**config.mk**
```make
export PLATFORM = ihp-sg13g2
export DESIGN_NAME = life_gen_engine_flat
export DESIGN_NICKNAME = d
export VERILOG_FILES = /design/src/rtl/life_pkg.sv /design/src/rtl/life_gen_engine_if.sv /design/src/rtl/life_row_rule.sv /design/src/rtl/life_gen_engine.sv /design/src/flat_wrapper.sv
export SDC_FILE = /design/constraint.sdc
export NUM_CORES = 1
export LEC_CHECK = 0
export BUFFER_PORTS_ARGS = -buffer_cell sg13g2_buf_4
export CORE_ASPECT_RATIO = 1.2
export CORE_MARGIN = 24
export CORE_UTILIZATION = 59
export DETAILED_ROUTE_END_ITERATION = 6
export GPL_ROUTABILITY_DRIVEN = 1
export PLACE_DENSITY = 0.88
export SLEW_MARGIN = 25
export SYNTH_ARGS = -nofsm -noshare
export SYNTH_HDL_FRONTEND = slang
export SYNTH_SLANG_ARGS = --single-unit
```
**constraint.sdc**
```tcl
create_clock -name clk -period 2.65 [get_ports clk]
set_clock_uncertainty 0.05 [all_clocks]
set_input_delay 0.6625 -clock clk [delete_from_list [all_inputs] [get_ports clk]]
set_output_delay 0.6625 -clock clk [all_outputs]
set_load 0.05 [all_outputs]
```
**src/rtl/life_pkg.sv**
```systemverilog
// rtl/life_pkg.sv - shared types and helpers for the Game of Life generation engine
package life_pkg;

  typedef enum logic [1:0] {
    IDLE,
    COMPUTE,
    COMMIT
  } state_t;

  localparam int NBR_W = 4;

  function automatic int cell_idx(input int r, input int c, input int width);
    return r * width + c;
  endfunction

endpackage

```
**src/rtl/life_gen_engine_if.sv**
```systemverilog
// rtl/life_gen_engine_if.sv - control, status and board-register connections of the engine
interface life_gen_engine_if #(
  parameter int WIDTH  = 8,
  parameter int HEIGHT = 8
);
  logic                      start;
  logic                      run;
  logic [WIDTH*HEIGHT-1:0]   board_q;
  logic [WIDTH*HEIGHT-1:0]   next_d;
  logic                      board_we;
  logic                      busy;
  logic                      done;
  logic                      extinct;
  logic                      stable;
  logic [31:0]               gen_count;

  modport master (
    output start, run, board_q,
    input  next_d, board_we, busy, done, extinct, stable, gen_count
  );

  modport slave (
    input  start, run, board_q,
    output next_d, board_we, busy, done, extinct, stable, gen_count
  );
endinterface

```
**src/rtl/life_row_rule.sv**
```systemverilog
// rtl/life_row_rule.sv - combinational next-row computation from three neighbouring rows
module life_row_rule
  import life_pkg::*;
#(
  parameter int WIDTH = 8,
  parameter bit WRAP  = 1'b1
) (
  input  logic [WIDTH-1:0] above,
  input  logic [WIDTH-1:0] cur,
  input  logic [WIDTH-1:0] below,
  output logic [WIDTH-1:0] next_row
);

  for (genvar c = 0; c < WIDTH; c++) begin : g_col
    localparam int CL    = (c == 0) ? WIDTH - 1 : c - 1;
    localparam int CR    = (c == WIDTH - 1) ? 0 : c + 1;
    localparam bit HAS_L = WRAP || (c != 0);
    localparam bit HAS_R = WRAP || (c != WIDTH - 1);

    logic [2:0]       lcol;
    logic [2:0]       rcol;
    logic [NBR_W-1:0] n;

    // Edge columns without wrap see dead neighbours outside the board.
    assign lcol = HAS_L ? {above[CL], cur[CL], below[CL]} : 3'b000;
    assign rcol = HAS_R ? {above[CR], cur[CR], below[CR]} : 3'b000;

    assign n = NBR_W'(lcol[0]) + NBR_W'(lcol[1]) + NBR_W'(lcol[2])
             + NBR_W'(rcol[0]) + NBR_W'(rcol[1]) + NBR_W'(rcol[2])
             + NBR_W'(above[c]) + NBR_W'(below[c]);

    assign next_row[c] = (n == NBR_W'(3)) | (cur[c] & (n == NBR_W'(2)));
  end

endmodule

```
**src/rtl/life_gen_engine.sv**
```systemverilog
// rtl/life_gen_engine.sv - row-serial Game of Life step with single-cycle board commit
module life_gen_engine
  import life_pkg::*;
#(
  parameter int WIDTH  = 8,
  parameter int HEIGHT = 8,
  parameter bit WRAP   = 1'b1
) (
  input logic             clk,
  input logic             reset,
  life_gen_engine_if.slave bus
);

  localparam int RW = (HEIGHT > 1) ? $clog2(HEIGHT + 1) : 1;

  state_t                  state, state_nx;
  logic [RW-1:0]           row;
  logic [WIDTH*HEIGHT-1:0] next_d_r;
  logic                    done_r, extinct_r, stable_r;
  logic [31:0]             gen_count_r;
  logic [WIDTH-1:0]        row_above, row_cur, row_below, row_next;

  // Row mux; the first and last rows borrow the opposite edge only when wrapping.
  always_comb begin
    row_cur = bus.board_q[cell_idx(int'(row), 0, WIDTH) +: WIDTH];
    if (row == '0)
      row_above = WRAP ? bus.board_q[cell_idx(HEIGHT - 1, 0, WIDTH) +: WIDTH] : '0;
    else
      row_above = bus.board_q[cell_idx(int'(row) - 1, 0, WIDTH) +: WIDTH];
    if (row == RW'(HEIGHT - 1))
      row_below = WRAP ? bus.board_q[WIDTH-1:0] : '0;
    else
      row_below = bus.board_q[cell_idx(int'(row) + 1, 0, WIDTH) +: WIDTH];
  end

  life_row_rule #(
    .WIDTH (WIDTH),
    .WRAP  (WRAP)
  ) u_rule (
    .above    (row_above),
    .cur      (row_cur),
    .below    (row_below),
    .next_row (row_next)
  );

  always_comb begin
    state_nx = state;
    case (state)
      IDLE:    if (bus.start || bus.run) state_nx = COMPUTE;
      COMPUTE: if (row == RW'(HEIGHT - 1)) state_nx = COMMIT;
      COMMIT:  state_nx = IDLE;
      default: state_nx = IDLE;
    endcase
  end

  always_ff @(posedge clk) begin
    if (reset) begin
      state       <= IDLE;
      row         <= '0;
      next_d_r    <= '0;
      done_r      <= 1'b0;
      extinct_r   <= 1'b0;
      stable_r    <= 1'b0;
      gen_count_r <= '0;
    end else begin
      state  <= state_nx;
      done_r <= (state == COMMIT);
      case (state)
        IDLE: row <= '0;
        COMPUTE: begin
          next_d_r[cell_idx(int'(row), 0, WIDTH) +: WIDTH] <= row_next;
          row <= row + 1'b1;
        end
        COMMIT: begin
          // board_q still holds the previous generation during this cycle.
          gen_count_r <= gen_count_r + 32'd1;
          extinct_r   <= (next_d_r == '0);
          stable_r    <= (next_d_r == bus.board_q);
        end
        default: row <= '0;
      endcase
    end
  end

  assign bus.next_d    = next_d_r;
  assign bus.board_we  = (state == COMMIT);
  assign bus.busy      = (state != IDLE);
  assign bus.done      = done_r;
  assign bus.extinct   = extinct_r;
  assign bus.stable    = stable_r;
  assign bus.gen_count = gen_count_r;

endmodule

```
**src/flat_wrapper.sv**
```systemverilog
// flat-port wrapper written by rule: the top's interface ports become plain ports
module life_gen_engine_flat import life_pkg::*;
#(
  parameter int WIDTH  = 8,
  parameter int HEIGHT = 8,
  parameter bit WRAP   = 1'b1
)
  (clk, reset, bus_start, bus_run, bus_board_q, bus_next_d, bus_board_we, bus_busy, bus_done, bus_extinct, bus_stable, bus_gen_count);
  life_gen_engine_if #(.WIDTH(WIDTH), .HEIGHT(HEIGHT)) bus_i ();
  input logic clk;
  input logic reset;
  input wire logic [$bits(bus_i.start)-1:0] bus_start;
  input wire logic [$bits(bus_i.run)-1:0] bus_run;
  input wire logic [$bits(bus_i.board_q)-1:0] bus_board_q;
  output wire logic [$bits(bus_i.next_d)-1:0] bus_next_d;
  output wire logic [$bits(bus_i.board_we)-1:0] bus_board_we;
  output wire logic [$bits(bus_i.busy)-1:0] bus_busy;
  output wire logic [$bits(bus_i.done)-1:0] bus_done;
  output wire logic [$bits(bus_i.extinct)-1:0] bus_extinct;
  output wire logic [$bits(bus_i.stable)-1:0] bus_stable;
  output wire logic [$bits(bus_i.gen_count)-1:0] bus_gen_count;
  assign bus_i.start = bus_start;
  assign bus_i.run = bus_run;
  assign bus_i.board_q = bus_board_q;
  assign bus_next_d = bus_i.next_d;
  assign bus_board_we = bus_i.board_we;
  assign bus_busy = bus_i.busy;
  assign bus_done = bus_i.done;
  assign bus_extinct = bus_i.extinct;
  assign bus_stable = bus_i.stable;
  assign bus_gen_count = bus_i.gen_count;
  life_gen_engine #(.WIDTH(WIDTH), .HEIGHT(HEIGHT), .WRAP(WRAP)) u_core (.clk(clk), .reset(reset), .bus(bus_i));
endmodule
```
### After elaboration in Yosys (flattened, before gate mapping)

Index checks and enable logic that the tools add are counted.

* bitwise operators: 16
* $add $sub $neg: 61
* equality and inequality tests: 22
* shift operators: 5
* multiplexer cells: 7
* reduce and logical (&&, ||, !) cells: 6

Operators with widths (count)
* 4-bit by 1-bit adder with 4-bit output: 32
* 64-bit by 32-bit indexed part select with 8-bit output: 2
* 64-bit bitwise mux: 1
* 4-bit by 2-bit equality test with 1-bit output, second input constant: 16
* 64-bit equality test: 1
* 64-bit zero test: 1
* 8-bit by 33-bit variable shift with 64-bit output, first input constant: 1
* 64-bit by 8-bit indexed part select with 8-bit output: 1
* 8-bit by 33-bit indexed part select with 64-bit output: 1
* 7-bit negation with 33-bit output: 1
* 3-bit by 1-bit adder with 4-bit output: 8
* 32-bit by 1-bit adder with 32-bit output, second input constant: 1
* 2-bit by 1-bit adder with 3-bit output: 8
* 1-bit by 1-bit adder with 2-bit output: 8
* 8-bit 2-to-1 mux: 2
* 1-bit bitwise AND: 8
* 1-bit OR: 8
* 4-bit one-hot mux with 2 select lines: 1
* 4-bit by 1-bit adder with 5-bit output, second input constant: 1
* 4-bit by 1-bit subtractor with 5-bit output, second input constant: 1
* 4-bit by 1-bit adder with 4-bit output, second input constant: 1
* 4-bit by 3-bit equality test with 1-bit output, second input constant: 1
* 4-bit zero test: 1
* 2-bit 2-to-1 mux: 2
* 8 further kinds: 9

* logic and storage cells: 124
* input port bits: 68
* register bits after elaboration: 105

### Logic depth before layout (Yosys ltp)

Gate-level depths: netlist of run 1.

* depth in word-level cells: 15
* gate-level depth with buffers: 17
* gate-level depth less buffers: 12

### Hierarchy

From an unflattened synthesis of run 1, not the netlist that was laid out.

* cell total of the unflattened synthesis: 1268
* area, all modules: 17253.7 µm²

By module, submodules not included
* life_gen_engine: area each 13255.0 µm², cells an instance 900, instances 1
* life_row_rule: area each 3998.6 µm², cells an instance 368, instances 1

### Worst setup path before layout of run 1

OpenSTA, ideal clock, no wires.

* kind: input-to-reg
* from: input port bus_board_q[46]
* to: register u_core.next_d_r[39], in the netlist u_core.bus.next_d[39]
* data arrival time: 2.293 ns
* stages: 12
* setup slack: 0.173 ns
* data required time: 2.466 ns
* library setup time: 0.134 ns
* path through: mux2_1 -> mux4_1 -> or2_1 -> a221oi_1 -> nor2_2 -> xnor2_1 -> xnor2_1 -> and2_1 -> nor4_1 -> a22oi_1 -> buf_2 -> o21ai_1

* cells in the longest elaborated chain, start to end: 14
* elaborated cells between the ends (all ways): 33

Ends and longest elaborated chain
* start, declared: RTL line flat_wrapper.sv:14 `input wire logic [$bits(bus_i.board_q)-1:0] bus_board_q;`
* 64-bit by 32-bit indexed part select with 8-bit output: RTL line life_gen_engine.sv:33 `row_below = bus.board_q[cell_idx(int'(row) + 1, 0, WIDTH) +: WIDTH];`
* 8-bit 2-to-1 mux: RTL line life_gen_engine.sv:30 `if (row == RW'(HEIGHT - 1))`
* 1-bit by 1-bit adder with 2-bit output: RTL line life_row_rule.sv:28 `assign n = NBR_W'(lcol[0]) + NBR_W'(lcol[1]) + NBR_W'(lcol[2])`
* 2-bit by 1-bit adder with 3-bit output: RTL line life_row_rule.sv:28
* 3-bit by 1-bit adder with 4-bit output: RTL line life_row_rule.sv:29 `+ NBR_W'(rcol[0]) + NBR_W'(rcol[1]) + NBR_W'(rcol[2])`
* 4-bit by 1-bit adder with 4-bit output (2 in series): RTL line life_row_rule.sv:29
* 4-bit by 1-bit adder with 4-bit output (2 in series): RTL line life_row_rule.sv:30 `+ NBR_W'(above[c]) + NBR_W'(below[c]);`
* 4-bit by 2-bit equality test with 1-bit output: RTL line life_row_rule.sv:32 `assign next_row[c] = (n == NBR_W'(3)) | (cur[c] & (n == NBR_W'(2)));`
* 1-bit bitwise AND: RTL line life_row_rule.sv:32
* 1-bit OR: RTL line life_row_rule.sv:32
* 8-bit by 33-bit indexed part select with 64-bit output (*): RTL line life_gen_engine.sv:71 `next_d_r[cell_idx(int'(row), 0, WIDTH) +: WIDTH] <= row_next;`
* 64-bit bitwise mux (*): RTL line life_gen_engine.sv:71
* end signal, assigned by index: RTL line life_gen_engine.sv:71
* end, declared: RTL line life_gen_engine.sv:18 `logic [WIDTH*HEIGHT-1:0] next_d_r;`

Mark *: on every way between the ends. The rest lies on a longest branch, timed or not.
A chain may end at the register's enable or synchronous reset.

### Worst setup path after layout of run 1

* from: register u_core.row[1]
* to: register u_core.next_d_r[60], in the netlist u_core.bus.next_d[60]

* cells in the longest elaborated chain, start to end: 15
* elaborated cells between the ends (all ways): 101

Ends and longest elaborated chain
* start, declared: RTL line life_gen_engine.sv:17 `logic [RW-1:0] row;`
* start signal, assigned: RTL line life_gen_engine.sv:72 `row <= row + 1'b1;`
* 4-bit by 1-bit adder with 5-bit output: RTL line life_gen_engine.sv:33
* 64-bit by 32-bit indexed part select with 8-bit output: RTL line life_gen_engine.sv:33
* 8-bit 2-to-1 mux: RTL line life_gen_engine.sv:30
* 1-bit by 1-bit adder with 2-bit output: RTL line life_row_rule.sv:28
* 2-bit by 1-bit adder with 3-bit output: RTL line life_row_rule.sv:28
* 3-bit by 1-bit adder with 4-bit output: RTL line life_row_rule.sv:29
* 4-bit by 1-bit adder with 4-bit output (2 in series): RTL line life_row_rule.sv:29
* 4-bit by 1-bit adder with 4-bit output (2 in series): RTL line life_row_rule.sv:30
* 4-bit by 2-bit equality test with 1-bit output: RTL line life_row_rule.sv:32
* 1-bit bitwise AND: RTL line life_row_rule.sv:32
* 1-bit OR: RTL line life_row_rule.sv:32
* 8-bit by 33-bit indexed part select with 64-bit output: RTL line life_gen_engine.sv:71
* 64-bit bitwise mux (*): RTL line life_gen_engine.sv:71

Marks and branches as above.

==> results.md, run 1 <==
- WL/cell: 35.8 um
- Drt drc: 0
- Global-route wire length before repair: 73600 um
- Clock transition at path regs: 30 ps
- Routed via count: 10300
- # fillers: 1009
- Critical path's slowest cell: xnor2_1
- Max-fanout violation count: 1
- Worst R2R Start: u_core.row[1]
- GRT overflow: 0
- Vias per cell: 7.18
- PwrDens: 243 nW/um2
- Failing checks: fanout limit
- Yosys reg bits: 105
- Post-synth top flop: dfrbpq_1
- Leading cell type in the layout, fill and taps excluded: buf_4
- CTS Root Cell: buf_8
- Fin crit share: 95.7%
- Pleak: 533 nW
- Minimum clock period after layout: 2540 ps
- Max-cap violations: 0
- 1st-iter DRT viols: 1199
- Final Hold Viols: 0
- Worst EP arrival: 2640 ps
- CTS sink cnt: 105
- Most frequent cells in the layout: 175 x buf_4, 141 x nand2_1, 117 x o21ai_1, 105 x tiehi, 102 x dfrbpq_1
- Max Freq: 0.394 GHz
- Area after DPL: 19300 um2
- Total track usage: 14.7%
- Area delta synth->final: 27.5%
- Die Y: 228 um
- Insertion delay to the later sink of the worst-skew pair: 300 ps
- Final nets: 1501
- Worst path most repeated cell: xnor2_1
- Hold Path Class: reg2reg
- Register area: 5150 um2
- DRT Wirelength: 51500 um
- Syn Area/Cell: 14.7 um2
- N_taps: 0
- Design area: 20300 um2
- Worst Tran Pin Value: 464 ps
- Metal3 Routed Length: 19200 um
- Layout cell share with drive strength beyond 1: 16.0%
- Critical path fanouts, max: 8
- Starting Density: 61.0%
- Antenna viol nets, final: 0
- CTS hold repair buffers: 0
- Max-slew violations: 0
- GP Congestion: 0.592
- Startpoint Class: flip-flop
- Required time of the worst setup path: 2750 ps
- Die width: 198 um
- Crit end category: flip-flop
- Min-Delay Startpoint: u_core.bus.extinct
- Core region area: 26000 um2
- Row cnt: 46
- Tot Pwr: 4.93 mW
- Outcome: finished with violations
- CTS tree: done
- Rel. slew slack: 81.5%
- Crit Path Class: reg2reg
- Metal2 WL: 23700 um
- H-tree Lvls: 4
- Vias in the first global route: 9536
- Wire length on Metal4: 8270 um
- Antenna violations before repair: 0
- Area of the multi-input gates: 9880 um2
- Die footprint: 45100 um2
- Setup violations, final: 0
- Maximum root-to-sink buffer count: 2
- CP cell instances: buf_8, buf_2, mux2_1, mux4_1, o21ai_1, xnor2_1, a221oi_1, xnor2_1, xnor2_1, nor4_1, nor4_1, nand2b_1, buf_4, o21ai_1
- VDD IR max: 6390 uV
- CTS Buf Count: 17
- Cell variety after synth: 42
- Drt pass-1 iters: 6
- Syn Std Cell Area: 15900 um2
- Post-DP HPWL: 38600 um
- Worst stage delay on the critical path: 270 ps
- CP startpoint: u_core.row[1]
- Gate Count Post-Synth: 1084
- Port-buffer cells: 168
- # diodes: 0
- Largest net degree at the start of global routing: 17
- Sequential share of the synthesized area: 32.4%
- Ports: 169
- Yosys warns: 1
[cell type report]
| type | instances | area share, % |
|---|---|---|
| Timing Repair Buffer | 295 | 17.5 |
| Clock buffer | 17 | 3.70 |
| Clock inverter | 7 | 0.188 |
| Inverter | 22 | 0.654 |
| Tie cell | 105 | 3.76 |
| Multi-Input combinational cell | 887 | 48.8 |
| Sequential cell | 105 | 25.4 |
[state kept, by name, indices dropped and copies added (netlist names)]
register              flops
u_core.bus.stable         1
u_core.bus.gen_count     32
u_core.bus.next_d        64
u_core.row                4
u_core.bus.extinct        1
u_core.bus.done           1
u_core.state              2
[final timing paths]
check	end	slack (ps)	cells past startpoint
worst min-delay path	u_core.bus.extinct	290	2
worst max register to register	u_core.bus.next_d[60]	110	14
worst max-delay path	u_core.bus.next_d[60]	110	14
worst min register to register	u_core.bus.extinct	290	2
[power by group]
group / internal, mW / switching, mW
clock: 0.912 / 0.500
sequential: 2.18 / 0.0321
combinational: 0.544 / 0.765
[routing by layer]
| metal | part of all wire, % | global-route usage (%) |
|---|---|---|
| Metal2 | 46 | 38.1 |
| Metal4 | 16 | 3.81 |
| Metal3 | 37 | 19.4 |
| Metal5 | 0.57 | 0.0155 |
[worst max-delay path: cells and delay by family (launching register included)]
| family | cells | cell delay [ps] |
|---|---|---|
| and+or+nand+nor | 3 | 380 |
| xor gates and xnor gates | 3 | 520 |
| muxes | 2 | 390 |
| AOI/OAI and AO/OA | 3 | 460 |
| DFF | 1 | 220 |
| buffers and inverters | 3 | 350 |
[cells in the mapped netlist, types with 2 or more instances]
| cell type | count | area [um2] |
|---|---|---|
| or3_1 | 3 | 38.1 |
| a21oi_2 | 2 | 29.0 |
| mux4_1 | 20 | 762 |
| mux2_1 | 56 | 1020 |
| a22oi_1 | 26 | 282 |
| nor4_1 | 40 | 435 |
| nand3_1 | 22 | 200 |
| and4_1 | 3 | 43.5 |
| buf_4 | 8 | 116 |
| o21ai_1 | 117 | 1060 |
| a221oi_1 | 17 | 247 |
| or2_1 | 12 | 109 |
| xor2_1 | 70 | 1020 |
| xnor2_1 | 63 | 914 |
| a21o_1 | 14 | 178 |
| dfrbpq_1 | 105 | 5140 |
| a21oi_1 | 39 | 354 |
| nand4_1 | 24 | 261 |
| inv_1 | 21 | 114 |
| nor2b_1 | 23 | 209 |
| buf_1 | 35 | 254 |
| nor2_2 | 4 | 43.5 |
| nand2_1 | 142 | 1030 |
| or4_1 | 3 | 43.5 |
| and3_1 | 6 | 76.2 |
| nand3b_1 | 3 | 38.1 |
| buf_2 | 19 | 172 |
| and2_1 | 42 | 381 |
| nand2b_1 | 17 | 154 |
| buf_8 | 6 | 142 |
| nor2_1 | 90 | 653 |
| nor3_1 | 22 | 200 |
[metrics by stage]
stage,hold WS (ps),util (%),worst slack (ps),TNS (ps),instances
after floorplan,270,-,173,0,1188
after global placement,239,74.2,2.20,0,1402
after detailed placement,269,74.2,-78.6,-1370,1403
after CTS,285,77.2,10.4,0,1427
after global routing,303,77.8,-5.10,-8.36,1438
final,285,77.8,114,0,1438
[cell families after synthesis]
family,synth area share (%)
other cells,0.0457
buf+inv,5.42
compound gates,13.5
flops,32.4
mux,11.2
xor+xnor,12.1
simple gates,25.3
[what timing repair did]
action                     in CTS  in global routing
setup endpoints to repair      27                 68
resized for setup               2                 16
setup buffers                   0                 11
pin swaps                       0                  8
Note: power is estimated with default switching activity, not from simulation.
==> run 2, diff against run 1 <==
--- a/config.mk
+++ b/config.mk
@@ -12,7 +12,9 @@
 export DETAILED_ROUTE_END_ITERATION = 6
 export GPL_ROUTABILITY_DRIVEN = 1
 export PLACE_DENSITY = 0.88
+export REMOVE_ABC_BUFFERS = 1
 export SLEW_MARGIN = 25
 export SYNTH_ARGS = -nofsm -noshare
 export SYNTH_HDL_FRONTEND = slang
 export SYNTH_SLANG_ARGS = --single-unit
+export TNS_END_PERCENT = 20
==> run 2 against run 1 <==
The run still ends with fanout limit unresolved. Critical path depth did not move. Register-to-register slack got worse by 60 ps. Clock-buffer cell count did not move. Non-clock buffer count fell by 7. Core utilization fell by 0.077 points. Global-route usage fell by 0.50 points. Sequential share of layout area barely moved. Highest routed layer unchanged.
==> results.md, run 2 (synthesis results as in run 1) <==
- Cells on worst reg2reg path: 14 (unchanged)
- N_taps: 0 (unchanged)
- Total track usage: 14.2% (-0.50 points)
- Worst R2R Start: u_core.row[1]
- Wire length on Metal4: 6230 um (-25%)
- 1st-iter DRT viols: 985 (-18%)
- Area delta synth->final: 27.4% (about the same)
- Outcome: finished with violations
- Final nets: 1494 (-0.47%)
- Worst R2R End: u_core.bus.next_d[44]
- Global-route wire length before repair: 71400 um (-3.0%)
- Min-Delay Startpoint: u_core.bus.next_d[34]
- # diodes: 0 (unchanged)
- Metal2 Usage GRT: 37.9% (-0.20 points)
- Crit end category: flip-flop
- Layout cell share with drive strength beyond 1: 16.5% (+0.50 points)
- Required time of the worst setup path: 2750 ps (about the same)
- Metal3 Track Usage GR: 18.5% (-0.95 points)
- Most frequent cells in the layout: 175 x buf_4, 141 x nand2_1, 117 x o21ai_1, 105 x tiehi, 104 x dfrbpq_1
- Insertion delay to the later sink of the worst-skew pair: 300 ps (about the same)
- Worst EP arrival: 2690 ps (+50 ps)
- Metal2 WL: 24200 um (+1.9%)
- Max-fanout violation count: 1 (unchanged)
- Max Freq: 0.386 GHz (-2.2%)
- Die Y: 228 um (unchanged)
- Die width: 198 um (unchanged)
- Max reg flops: 64 (unchanged)
- Max-slew violations: 0 (unchanged)
- Area of the multi-input gates: 9910 um2 (+0.28%)
- Routed via count: 10000 (-3.0%)
- CTS Root Cell: buf_8
- DRT Wirelength: 48800 um (-5.3%)
- Starting Density: 61.0% (unchanged)
- Hold Path Class: reg2reg
- Rel. slew slack: 81.1% (-0.42 points)
- Drt drc: 0 (unchanged)
- Area after DPL: 19300 um2 (about the same)
- VDD IR max: 6350 uV (-0.65%)
- Post-DP HPWL: 38200 um (-1.2%)
- GP Congestion: 0.567 (-4.2%)
- Global Route Metal4 Usage: 2.99% (-0.82 points)
- Setup slack, reg-to-reg: 60 ps (-60 ps)
- CP cell instances: buf_1, or3_1, o21ai_1, o21ai_1, buf_1, a221oi_1, xnor2_1, buf_2, xnor2_1, nor4_1, nor4_1, nand2b_1, buf_4, o21ai_1
- Vias in the first global route: 9216 (-3.4%)
- Startpoint Class: flip-flop
- Critical path's slowest cell: or3_1
- Row cnt: 46 (unchanged)
- Minimum clock period after layout: 2590 ps (+55.7 ps)
- Critical path fanouts, max: 8 (unchanged)
- CTS Buf Count: 17 (unchanged)
- Largest net degree at the start of global routing: 17 (unchanged)
- Setup violations, final: 0 (unchanged)
- Crit path buf inv count: 4 (+1)
- Worst stage delay on the critical path: 290 ps (+20 ps)
- Failing checks: fanout limit
- Clock transition at path regs: 30 ps (about the same)
- Pleak: 536 nW (+0.60%)
- Metal3 Routed Length: 18300 um (-5.0%)
- Die footprint: 45100 um2 (unchanged)
- Drt pass-1 iters: 5 (-1)
- Tot Pwr: 4.91 mW (-0.57%)
- H-tree Lvls: 4 (unchanged)
- Grt peak-use layer: Metal2
- CTS sink cnt: 105 (unchanged)
- Port-buffer cells: 168 (unchanged)
- Top delay family on crit path: compound AO/OA/AOI/OAI gates
- WHS Endpoint: u_core.bus.next_d[34]
- WL/cell: 34.1 um (-4.8%)
- Worst path most repeated cell: o21ai_1
- Crit Path Class: reg2reg
- PwrDens: 242 nW/um2 (-0.47%)
- Final Hold Viols: 0 (unchanged)
- Antenna viol nets, final: 0 (unchanged)
- Leading cell type in the layout, fill and taps excluded: buf_4
- Worst Tran Pin Value: 475 ps (+10.5 ps)
- Vias per cell: 7.00 (-2.5%)
- Design area: 20200 um2 (about the same)
- Ports: 169 (unchanged)
- Maximum root-to-sink buffer count: 2 (unchanged)
- Fin crit share: 97.8% (+2.1 points)
- CTS hold repair buffers: 0 (unchanged)
- Core region area: 26000 um2 (unchanged)
- Worst hold path depth: 2 (unchanged)
- CTS tree: done
- RSZ-0062 raised after global routing: true
- Antenna violations before repair: 0 (unchanged)
- Hold_ws: 289 ps (+3.27 ps)
- Register area: 5150 um2 (about the same)
- # fillers: 1006 (-0.30%)
- GRT overflow: 0 (unchanged)
- Max-cap violations: 0 (unchanged)
==> run 2: cell count changes in the layout (fill, tap and decap cells not counted), sizes merged <==
cell	before	now
buf	312	305
==> run 2: what timing repair did <==
| action | in CTS | in global routing |
|---|---|---|
| setup endpoints to repair | 0 | 64 |
| setup buffers | 0 | 9 |
| gates resized for setup | 0 | 16 |
==> run 2: worst max-delay path by stage <==
stage | from | to | depth (start not counted)
floorplan | u_core.row[1] | u_core.bus.next_d[58] | 11
global placement | bus_board_q[4] | u_core.bus.next_d[21] | 13
detailed placement | bus_board_q[27] | u_core.bus.next_d[36] | 13
CTS | u_core.row[2] | u_core.bus.next_d[5] | 14
global route | u_core.row[1] | u_core.bus.next_d[12] | 14
finish | u_core.row[1] | u_core.bus.next_d[44] | 14
==> run 2: metal layers <==
metal   vias to the layer above  part of all wire [%]
Metal1                     4512                     -
Metal5                        -                  0.22
Metal4                       14                    13
Metal2                     4702                    50
Metal3                      788                    37
==> run 2: metrics by stage <==
stage	worst slack (ps)	setup TNS [ps]	instances	util [%]
final	58.5	0	1431	77.7
after global routing	-20.8	-97.8	1431	77.7
after CTS	41.6	0	1422	77.2
after detailed placement	-78.7	-758	1398	74.1
after global placement	-5.32	-19.3	1398	74.1
after floorplan	-658	-34370	1119	-
==> run 2: where the power goes <==
part,internal (mW),switching [mW]
combinational,0.547,0.758
sequential,2.18,0.0306
clock,0.912,0.477
total,3.64,1.27
==> run 2: cell type report <==
| type | instances | share of cell area, % |
|---|---|---|
| Multi-Input combinational cell | 887 | 49.0 |
| Sequential cell | 105 | 25.4 |
| Timing Repair Buffer | 288 | 17.3 |
| Tie cell | 105 | 3.76 |
| Clock buffer | 17 | 3.70 |
| Inverter | 22 | 0.663 |
| Clock inverter | 7 | 0.188 |
==> run 2: tightest hold or removal path: cells and delay by family, from the launching register on <==
kind / cells / cell delay (ps)
flip-flops: 1 / 210
AO/OA/AOI/OAI: 1 / 40
AND/OR/NAND/NOR: 1 / 50
